--- src/rtl/dds_sweep_if.sv ---
// Sweep controller bundle between the control logic (master) and the sweep
// sequencer (slave).
//   master drives : start, abort, mode, f_start, f_stop, f_step, dwell
//   slave drives  : P, val_out, ena_ac, busy, done, wrap, err
interface dds_sweep_if #(
  parameter int unsigned M = 24,
  parameter int unsigned D = 16
) ();

  logic         start;
  logic         abort;
  logic [1:0]   mode;
  logic [M-1:0] f_start;
  logic [M-1:0] f_stop;
  logic [M-1:0] f_step;
  logic [D-1:0] dwell;

  logic [M-1:0] P;
  logic         val_out;
  logic         ena_ac;
  logic         busy;
  logic         done;
  logic         wrap;
  logic         err;

  modport master (
    output start, abort, mode, f_start, f_stop, f_step, dwell,
    input  P, val_out, ena_ac, busy, done, wrap, err
  );

  modport slave (
    input  start, abort, mode, f_start, f_stop, f_step, dwell,
    output P, val_out, ena_ac, busy, done, wrap, err
  );

endinterface

--- src/rtl/dds_sweep_ctrl.sv ---
// Phase-increment sequencer feeding a DDS: produces a stepped linear chirp
// (single, repeating sawtooth or continuous triangle) as M-bit tuning words.
//   clk    : system clock, rising edge
//   rst_n  : asynchronous active-low reset
//   sw     : dds_sweep_if.slave
//            in  start/abort/mode/f_start/f_stop/f_step/dwell
//            out P (tuning word), val_out (DDS val_in), ena_ac (accumulator
//                enable), busy, done/wrap/err (one-cycle pulses)
// Every output comes straight from a flop.
module dds_sweep_ctrl #(
  parameter int unsigned M = 24,
  parameter int unsigned D = 16
) (
  input  logic       clk,
  input  logic       rst_n,
  dds_sweep_if.slave sw
);

  localparam int unsigned MX = M + 1;

  localparam logic [1:0] MODE_SINGLE = 2'b00;
  localparam logic [1:0] MODE_REPEAT = 2'b01;
  localparam logic [1:0] MODE_TRI    = 2'b10;
  localparam logic [1:0] MODE_RSVD   = 2'b11;

  typedef enum logic [1:0] {
    S_IDLE = 2'd0,
    S_HOLD = 2'd1,
    S_DONE = 2'd2
  } state_e;

  typedef enum logic {
    DIR_UP = 1'b0,
    DIR_DN = 1'b1
  } dir_e;

  state_e       state_q, state_d;
  dir_e         dir_q, dir_d;
  logic [M-1:0] p_q, p_d;
  logic [D-1:0] cnt_q, cnt_d;
  logic [1:0]   mode_q, mode_d;
  logic [M-1:0] fstart_q, fstart_d;
  logic [M-1:0] fstop_q, fstop_d;
  logic [M-1:0] fstep_q, fstep_d;
  logic [D-1:0] dwell_q, dwell_d;
  logic         val_q, val_d;
  logic         ena_q, ena_d;
  logic         busy_q, busy_d;
  logic         done_q, done_d;
  logic         wrap_q, wrap_d;
  logic         err_q, err_d;

  logic [MX-1:0] sum_c;
  logic [MX-1:0] diff_c;
  logic [M-1:0]  up_next_c;
  logic [M-1:0]  dn_next_c;
  logic          reject_c;

  // Saturating neighbours of P; the extra bit keeps both the sum and the
  // borrow from wrapping, so near-full-range settings clamp correctly.
  always_comb begin
    sum_c     = MX'(p_q) + MX'(fstep_q);
    diff_c    = MX'(p_q) - MX'(fstep_q);
    up_next_c = (sum_c > MX'(fstop_q)) ? fstop_q : sum_c[M-1:0];
    dn_next_c = (diff_c[M] || (diff_c[M-1:0] < fstart_q)) ? fstart_q : diff_c[M-1:0];
  end

  // Configurations that can never produce a valid sweep.
  assign reject_c = (sw.mode == MODE_RSVD) || (sw.f_step == '0) || (sw.f_start > sw.f_stop);

  // State register and all registered outputs.
  always_ff @(posedge clk or negedge rst_n) begin
    if (!rst_n) begin
      state_q  <= S_IDLE;
      dir_q    <= DIR_UP;
      p_q      <= '0;
      cnt_q    <= '0;
      mode_q   <= MODE_SINGLE;
      fstart_q <= '0;
      fstop_q  <= '0;
      fstep_q  <= '0;
      dwell_q  <= '0;
      val_q    <= 1'b0;
      ena_q    <= 1'b0;
      busy_q   <= 1'b0;
      done_q   <= 1'b0;
      wrap_q   <= 1'b0;
      err_q    <= 1'b0;
    end else begin
      state_q  <= state_d;
      dir_q    <= dir_d;
      p_q      <= p_d;
      cnt_q    <= cnt_d;
      mode_q   <= mode_d;
      fstart_q <= fstart_d;
      fstop_q  <= fstop_d;
      fstep_q  <= fstep_d;
      dwell_q  <= dwell_d;
      val_q    <= val_d;
      ena_q    <= ena_d;
      busy_q   <= busy_d;
      done_q   <= done_d;
      wrap_q   <= wrap_d;
      err_q    <= err_d;
    end
  end

  // Next-state, step rule and next output values.
  always_comb begin
    state_d  = state_q;
    dir_d    = dir_q;
    p_d      = p_q;
    cnt_d    = cnt_q;
    mode_d   = mode_q;
    fstart_d = fstart_q;
    fstop_d  = fstop_q;
    fstep_d  = fstep_q;
    dwell_d  = dwell_q;
    wrap_d   = 1'b0;
    err_d    = 1'b0;

    case (state_q)
      S_IDLE: begin
        if (sw.start && !sw.abort) begin
          if (reject_c) begin
            err_d = 1'b1;
          end else begin
            mode_d   = sw.mode;
            fstart_d = sw.f_start;
            fstop_d  = sw.f_stop;
            fstep_d  = sw.f_step;
            dwell_d  = sw.dwell;
            p_d      = sw.f_start;
            dir_d    = DIR_UP;
            cnt_d    = sw.dwell;
            state_d  = S_HOLD;
          end
        end
      end

      S_HOLD: begin
        if (sw.abort) begin
          state_d = S_IDLE;
        end else if (cnt_q != '0) begin
          cnt_d = cnt_q - D'(1);
        end else begin
          cnt_d = dwell_q;
          if (dir_q == DIR_UP) begin
            if (p_q != fstop_q) begin
              p_d = up_next_c;
            end else begin
              // Top endpoint has had its full dwell.
              case (mode_q)
                MODE_REPEAT: begin
                  p_d    = fstart_q;
                  wrap_d = 1'b1;
                end
                MODE_TRI: begin
                  dir_d  = DIR_DN;
                  p_d    = dn_next_c;
                  wrap_d = 1'b1;
                end
                MODE_SINGLE: state_d = S_DONE;
                default:     state_d = S_DONE;
              endcase
            end
          end else if (p_q != fstart_q) begin
            p_d = dn_next_c;
          end else begin
            // Bottom turn of a triangle: step straight back up.
            dir_d  = DIR_UP;
            p_d    = up_next_c;
            wrap_d = 1'b1;
          end
        end
      end

      S_DONE:  state_d = S_IDLE;
      default: state_d = S_IDLE;
    endcase

    val_d  = (state_d == S_HOLD);
    ena_d  = (state_d == S_HOLD);
    busy_d = (state_d == S_HOLD);
    done_d = (state_d == S_DONE);
  end

  assign sw.P       = p_q;
  assign sw.val_out = val_q;
  assign sw.ena_ac  = ena_q;
  assign sw.busy    = busy_q;
  assign sw.done    = done_q;
  assign sw.wrap    = wrap_q;
  assign sw.err     = err_q;

endmodule
--- src/flat_wrapper.sv ---
// flat-port wrapper written by rule: the top's interface ports become plain ports
module dds_sweep_ctrl_flat 
#(
  parameter int unsigned M = 24,
  parameter int unsigned D = 16
)
  (clk, rst_n, sw_start, sw_abort, sw_mode, sw_f_start, sw_f_stop, sw_f_step, sw_dwell, sw_P, sw_val_out, sw_ena_ac, sw_busy, sw_done, sw_wrap, sw_err);
  dds_sweep_if #(.M(M), .D(D)) sw_i ();
  input  logic clk;
  input  logic rst_n;
  input wire logic [$bits(sw_i.start)-1:0] sw_start;
  input wire logic [$bits(sw_i.abort)-1:0] sw_abort;
  input wire logic [$bits(sw_i.mode)-1:0] sw_mode;
  input wire logic [$bits(sw_i.f_start)-1:0] sw_f_start;
  input wire logic [$bits(sw_i.f_stop)-1:0] sw_f_stop;
  input wire logic [$bits(sw_i.f_step)-1:0] sw_f_step;
  input wire logic [$bits(sw_i.dwell)-1:0] sw_dwell;
  output wire logic [$bits(sw_i.P)-1:0] sw_P;
  output wire logic [$bits(sw_i.val_out)-1:0] sw_val_out;
  output wire logic [$bits(sw_i.ena_ac)-1:0] sw_ena_ac;
  output wire logic [$bits(sw_i.busy)-1:0] sw_busy;
  output wire logic [$bits(sw_i.done)-1:0] sw_done;
  output wire logic [$bits(sw_i.wrap)-1:0] sw_wrap;
  output wire logic [$bits(sw_i.err)-1:0] sw_err;
  assign sw_i.start = sw_start;
  assign sw_i.abort = sw_abort;
  assign sw_i.mode = sw_mode;
  assign sw_i.f_start = sw_f_start;
  assign sw_i.f_stop = sw_f_stop;
  assign sw_i.f_step = sw_f_step;
  assign sw_i.dwell = sw_dwell;
  assign sw_P = sw_i.P;
  assign sw_val_out = sw_i.val_out;
  assign sw_ena_ac = sw_i.ena_ac;
  assign sw_busy = sw_i.busy;
  assign sw_done = sw_i.done;
  assign sw_wrap = sw_i.wrap;
  assign sw_err = sw_i.err;
  dds_sweep_ctrl #(.M(M), .D(D)) u_core (.clk(clk), .rst_n(rst_n), .sw(sw_i));
endmodule
--- config.mk ---
export PLATFORM = ihp-sg13g2
export DESIGN_NAME = dds_sweep_ctrl_flat
export DESIGN_NICKNAME = d
export VERILOG_FILES = /design/src/rtl/dds_sweep_if.sv /design/src/rtl/dds_sweep_ctrl.sv /design/src/flat_wrapper.sv
export SDC_FILE = /design/constraint.sdc
export NUM_CORES = 1
export LEC_CHECK = 0
export BUFFER_PORTS_ARGS = -buffer_cell sg13g2_buf_4
export CORE_MARGIN = 30
export CORE_UTILIZATION = 55
export DETAILED_ROUTE_END_ITERATION = 16
export GPL_TIMING_DRIVEN = 0
export PLACE_DENSITY = 0.75
export SLEW_MARGIN = 0
export SYNTH_ARGS = -nofsm -noshare
export SYNTH_HDL_FRONTEND = slang
export SYNTH_SLANG_ARGS = --single-unit
--- constraint.sdc ---
create_clock -name clk -period 3.94 [get_ports clk]
set_input_delay 0.394 -clock clk [delete_from_list [all_inputs] [get_ports clk]]
set_output_delay 0.394 -clock clk [all_outputs]
set_load 0.005 [all_outputs]
==> impl_metrics.yaml, run 1 <==
run_status:
  status: "complete, but fails checks"
  violations: "max-fanout violations"
grt:
  first_global_vias: 14334
  grt_usage_pct: 13.1
  grt_first_pass_wirelength_um: 108000
  grt_max_degree: 17
  gr-total-overflow: 0
  antenna_found_initial: 0
setup_path:
  worst_ep_arrival_time_ns: 4.07
  r2r_start: "u_core.sw.P[9]"
  cp.depth: 27
  worstSetupStartpointType: "flip-flop"
  critPathRequiredTime_ns: 4.13
  crit_buf_inv: 11
  critical_path_peak_fanout: 8
  crit_path_end_kind: "flip-flop"
  worstSetupPathType: "reg2reg"
  slowest_delay_ns: 0.30
  cp_slowest_cell: "nor4_2"
  worst_r2r_path_depth: 27
  crit_path_start: "u_core.sw.P[9]"
  crit_family: "compound AO/OA/AOI/OAI gates"
  r2r-end: "u_core.sw.P[4]"
  r2r_setup_slack_ns: 0.07
  crit_path_end: "u_core.sw.P[4]"
die:
  taps: 0
  dieArea_mm2: 0.0729
  die_h_um: 270
  ios: 124
  die_w_um: 270
  num_rows: 55
  start_util_pct: 55.7
  core_mm2: 0.0435
place:
  portBuffers: 114
  pre_cts_ws_ns: -0.613
  place_congestion: 0.536
  dp_hpwl_um: 60500
  dpl_cell_area_mm2: 0.0267
detailed_routing:
  avgViaCountPerCell: 7.11
  drtIter0Drc: 1787
  drc_errors: 0
  routed_wirelength_um: 76000
  wl_per_cell_um: 34.1
  ant_nets: 0
  via_count: 15859
  dr.pass1.iters: 5
job:
  cap_violations: 0
logic_synthesis:
  synth_top_area_share_pct: 27.3
  syn_inst: 1871
  ys_seq_area_share_pct: 27.3
  synth.largest_area_cell: "dfrbpq_1"
  synthesis.area_mm2: 0.0242
  ys_top_cells_by_area: "dfrbpq_1 (27%), o21ai_1 (7.9%), mux2_1 (5.7%), nand2_1 (4.6%), buf_1 (4.0%)"
  synth_cell_types: 41
  ys.flop_type: "dfrbpq_1"
  avgSynthCellArea_um2: 13.0
  yosys_warnings: 1
  synth_nets: 1965
  synth-seq-cells: 135
worst_hold_path:
  hp-class: "in2reg"
timing:
  maxSlewHeadroom_pct: 78.2
  finalClockSkew_ns: 0.00916
  clock.fmax_mhz: 258
  hold_ws_ns: 0.190
  min_period_ns: 3.87
  rsz0062_at_grt: "yes"
  final.setup.worst_slack_ns: 0.0672
  finalSetupViolCount: 0
  tns_ns: 0
  period_share_pct: 98.3
  worst-slew-pin-transition_ns: 0.547
  fanout_violations: 1
  drv_slew: 0
  hold_violations: 0
clock_network:
  cts-buffers-inserted: 49
  htreeDepth: 5
  cts_sinks: 135
  cts_tree: "done"
  path_clk_slew_ns: 0.03
  cts_root_buf: "buf_8"
  clk_latency_ns: 0.38
  clk_path_buf_depth: 3
power:
  cellPowerDensity_mw_per_mm2: 394
  cellLeakagePower_nw: 1090
  vdd_drop_max_mv: 7.74
finish:
  drive_gt1_share_pct: 17.4
  num_antenna_cells: 0
  area_delta_synth_final_pct: 21.2
  fin_area_mm2: 0.0294
  fin_nets: 2319
==> power by group <==
part / internal [mW] / switching [mW]
registers: 2.41 / 0.149
logic: 3.27 / 3.98
clock network: 1.21 / 0.569
==> registers in the layout, indices dropped and copies added, names as in the netlist, 2 cells and up <==
register and count:
u_core.fstart_q 24, u_core.fstep_q 24, u_core.fstop_q 24, u_core.sw.P 24, u_core.cnt_q 16, u_core.dwell_q 16
u_core.mode_q 2
==> area by class of cell <==
cell class | count | area (um^2)
multi-input combinational | 1415 | 15000
clock buffer | 49 | 1500
buffer | 216 | 2210
sequential | 135 | 6630
fill | 2237 | 14100
timing repair buffer | 315 | 3490
inverter | 93 | 508
clock inverter | 7 | 38.1
==> worst min-delay path: cells and delay by family <==
family                 cells  cell delay, ns
buffers and inverters      1            0.06
AND/OR/NAND/NOR            1            0.03
AO/OA/AOI/OAI              1            0.04
==> per-stage QoR <==
step	power (mW)	std cells	utilization [%]
2_1_floorplan	7.23	1871	-
3_3_place_gp	8.63	1985	59.5
3_5_place_dp	8.91	2092	61.3
4_1_cts	10.9	2167	65.5
6_report	11.6	2230	67.5
5_1_grt	12.1	2230	67.5
==> logic make-up after synthesis <==
family                    Yosys count  share of synthesized area, %
xor gates and xnor gates          122                          7.31
DFF                               135                          27.3
muxes                              77                          5.77
AOI/OAI and AO/OA                 464                          19.8
and+or+nand+nor                   752                          28.2
buffers and inverters             321                          11.7
==> timing repair <==
action / CTS / global route
setup buffers: 20 / 74
hold endpoints to repair: 0 / 0
hold buffers: 0 / 0
resized for setup: 31 / 86
endpoints found under the setup margin: 23 / 23
pin swaps: 19 / 70
==> cells in the final DEF (no fill, tap or decap), drive strengths merged, types with 77 or more instances in the layout <==
master,n
a21oi,111
dfrbpq,135
mux2,77
nand3,82
nand2,157
buf,580
o21ai,210
nor2,139
nor3,81
inv,100
==> cells in the mapped netlist (2+ instances only) <==
| cell type | number |
|---|---|
| a21o_1 | 37 |
| a21o_2 | 3 |
| a21oi_1 | 105 |
| a21oi_2 | 6 |
| a221oi_1 | 60 |
| a22oi_1 | 43 |
| and2_1 | 30 |
| and3_1 | 7 |
| and4_1 | 5 |
| buf_1 | 135 |
| buf_16 | 3 |
| buf_2 | 49 |
| buf_4 | 23 |
| buf_8 | 18 |
| dfrbpq_1 | 135 |
| inv_1 | 92 |
| mux2_1 | 76 |
| nand2_1 | 153 |
| nand2_2 | 4 |
| nand2b_1 | 74 |
| nand2b_2 | 2 |
| nand3_1 | 82 |
| nand3b_1 | 10 |
| nand4_1 | 30 |
| nor2_1 | 135 |
| nor2_2 | 4 |
| nor2b_1 | 44 |
| nor2b_2 | 4 |
| nor3_1 | 63 |
| nor3_2 | 18 |
| nor4_1 | 35 |
| nor4_2 | 4 |
| o21ai_1 | 210 |
| or2_1 | 26 |
| or3_1 | 10 |
| or4_1 | 11 |
| xnor2_1 | 64 |
| xor2_1 | 58 |
==> worst min path at each step <==
stage                    startpoint                 end  slack (ns)  cells after the start
floorplan           u_core.cnt_q[8]     u_core.cnt_q[8]        0.26                      2
global placement    u_core.cnt_q[8]     u_core.cnt_q[8]        0.27                      2
detailed placement  u_core.cnt_q[8]     u_core.cnt_q[8]        0.28                      2
CTS                   sw_f_step[18]  u_core.fstep_q[18]        0.16                      3
global route           sw_f_stop[6]   u_core.fstop_q[6]        0.15                      3
finish                sw_f_step[18]  u_core.fstep_q[18]        0.19                      3
==> metal layers <==
layer	wire (um)	vias to the layer above	track usage (%)
Metal4	8940	37	2.01
Metal5	337	-	0.0567
Metal3	32400	1160	20.1
Metal2	34300	7384	31.6
Metal1	-	7278	-
No activity file was read; power rests on OpenSTA's default activity.
==> run 2: changes to the inputs <==
- BUFFER_PORTS_ARGS: -buffer_cell sg13g2_buf_4 -> unset
- CTS_BUF_LIST: unset -> sg13g2_buf_8 sg13g2_buf_16
- DONT_BUFFER_PORTS: unset -> 1
- PLACE_DENSITY: 0.75 -> 0.71
==> run 2 against run 1 <==
Compared with the run above:
- the run still ends with max-fanout violations unresolved
- sequential share of layout area is 1.4 points higher
- routed wire length is 3.1% lower
- flip-flop and latch count stayed put
- die area stayed put
- count of clock-buffer cells in the layout stayed put
- highest routed layer unchanged
==> impl_metrics.yaml, run 2 (synthesized netlist as in run 1, its figures left out) <==
run_status:
  status: "complete, but fails checks"
  violations: "max-fanout violations"
setup_path:
  cp_slowest_cell: "dfrbpq_2"
  critPathRequiredTime_ns: 4.16
  critical_path_peak_fanout: 8
  worstSetupPathType: "reg2reg"
  crit_path_end_kind: "flip-flop"
  worstSetupStartpointType: "flip-flop"
  crit_buf_inv: 14
  slowest_delay_ns: 0.21
  crit_family: "buffers and inverters"
  worst_r2r_path_depth: 32
  cp_common_cell: "buf_2"
  worst_ep_arrival_time_ns: 4.13
  cp.depth: 32
die:
  taps: 0
  ios: 124
  die_h_um: 270
  num_rows: 55
  core_mm2: 0.0435
  start_util_pct: 55.7
  dieArea_mm2: 0.0729
  die_w_um: 270
finish:
  multi_input_area_mm2: 0.0150
  area_delta_synth_final_pct: 14.0
  nFillCells: 2331
  fin_nets: 2193
  num_antenna_cells: 0
  drive_gt1_share_pct: 13.3
  regArea_mm2: 0.00663
  final_common_cell: "buf_1"
  fin_area_mm2: 0.0276
  utilization_pct: 63.5
  final_cell_mix: "buf_1 (270), o21ai_1 (210), nand2_1 (148)"
detailed_routing:
  dr_wl_metal3_um: 32600
  via_count: 15259
  ant_nets: 0
  routed_wirelength_um: 73700
  wl_metal2_um: 32600
  wl_per_cell_um: 35.0
  wl_metal4_um: 7950
  drc_errors: 0
  drtIter0Drc: 1263
  avgViaCountPerCell: 7.25
  dr.pass1.iters: 7
grt:
  first_global_vias: 13857
  grt_first_pass_wirelength_um: 105000
  antenna_found_initial: 0
  grt_max_degree: 136
  grt_usage_pct: 12.8
  gr-total-overflow: 0
clock_network:
  cts_root_buf: "buf_8"
  cts_hold_buffers: 0
  htreeDepth: 5
  cts_tree: "done"
  clk_latency_ns: 0.39
  cts-buffers-inserted: 49
  clk_path_buf_depth: 3
  path_clk_slew_ns: 0.03
  cts_sinks: 135
timing:
  fanout_violations: 1
  hold_ws_ns: 0.112
  period_share_pct: 99.4
  tns_ns: 0
  rsz0062_at_grt: "yes"
  worst-slew-pin-transition_ns: 0.549
  clock.fmax_mhz: 255
  drv_slew: 0
  final.setup.worst_slack_ns: 0.0242
  hold_violations: 0
  finalClockSkew_ns: 0.0236
  maxSlewHeadroom_pct: 78.1
  finalSetupViolCount: 0
  min_period_ns: 3.92
power:
  cellPowerDensity_mw_per_mm2: 408
  vdd_drop_max_mv: 9.76
  cellLeakagePower_nw: 1170
place:
  portBuffers: 0
  dp_hpwl_um: 57800
  place_congestion: 0.550
  dpl_cell_area_mm2: 0.0249
  pre_cts_ws_ns: -0.767
worst_hold_path:
  hp-class: "in2reg"
  hold_depth: 2
job:
  cap_violations: 0
==> run 2: timing repair <==
| action | 4_1_cts | 5_1_grt |
|---|---|---|
| pin swaps | 29 | 81 |
| gates resized for setup | 40 | 75 |
| endpoints found under the setup margin | 23 | 23 |
| setup buffers | 32 | 70 |
==> run 2: final cells by class <==
class / instances / share of cell area (%)
flip-flops and latches: 135 / 24.0
repair buffers: 185 / 6.28
inverters: 93 / 1.84
clock inverters: 7 / 0.138
clock buffers: 49 / 5.44
multi-input cells: 1415 / 54.2
plain buffers: 220 / 8.07
==> run 2: through the flow <==
step | power, mW | std cells
floorplan | 7.23 | 1871
global placement | 8.44 | 1871
detailed placement | 8.67 | 1956
CTS | 10.7 | 2042
global route | 11.9 | 2104
finish | 11.3 | 2104
==> run 2: final timing paths <==
check                                start                 end  slack [ns]
max                         u_core.sw.P[0]      u_core.sw.P[4]        0.02
min                           sw_f_stop[7]   u_core.fstop_q[7]        0.11
max reg2reg                 u_core.sw.P[0]      u_core.sw.P[4]        0.02
min reg2reg                u_core.cnt_q[7]     u_core.cnt_q[7]        0.29
max in group asynchronous            rst_n     u_core.sw.P[13]        3.70
min in group asynchronous            rst_n  u_core.fstep_q[20]        0.15
==> run 2: power breakdown <==
group          internal, mW  total [mW]  switching, mW
combinational          3.09        6.93           3.84
sequential             2.41        2.57          0.162
clock                  1.21        1.78          0.572
total                  6.71        11.3           4.58
==> run 2: per-layer routing <==
layer | up-vias | share of wire (%) | track usage, %
Metal5 | - | 0.66 | 0.241
Metal4 | 48 | 11 | 1.22
Metal3 | 1040 | 44 | 20.4
Metal2 | 7156 | 44 | 30.3
Metal1 | 7015 | - | -
==> run 2: worst register-to-register path: cells and delay by family, from the launching register on <==
family          cells  stage delay (ns)
compound gates      9             1.15
buf+inv            14             1.47
flops               1             0.21
simple gates        9             0.92
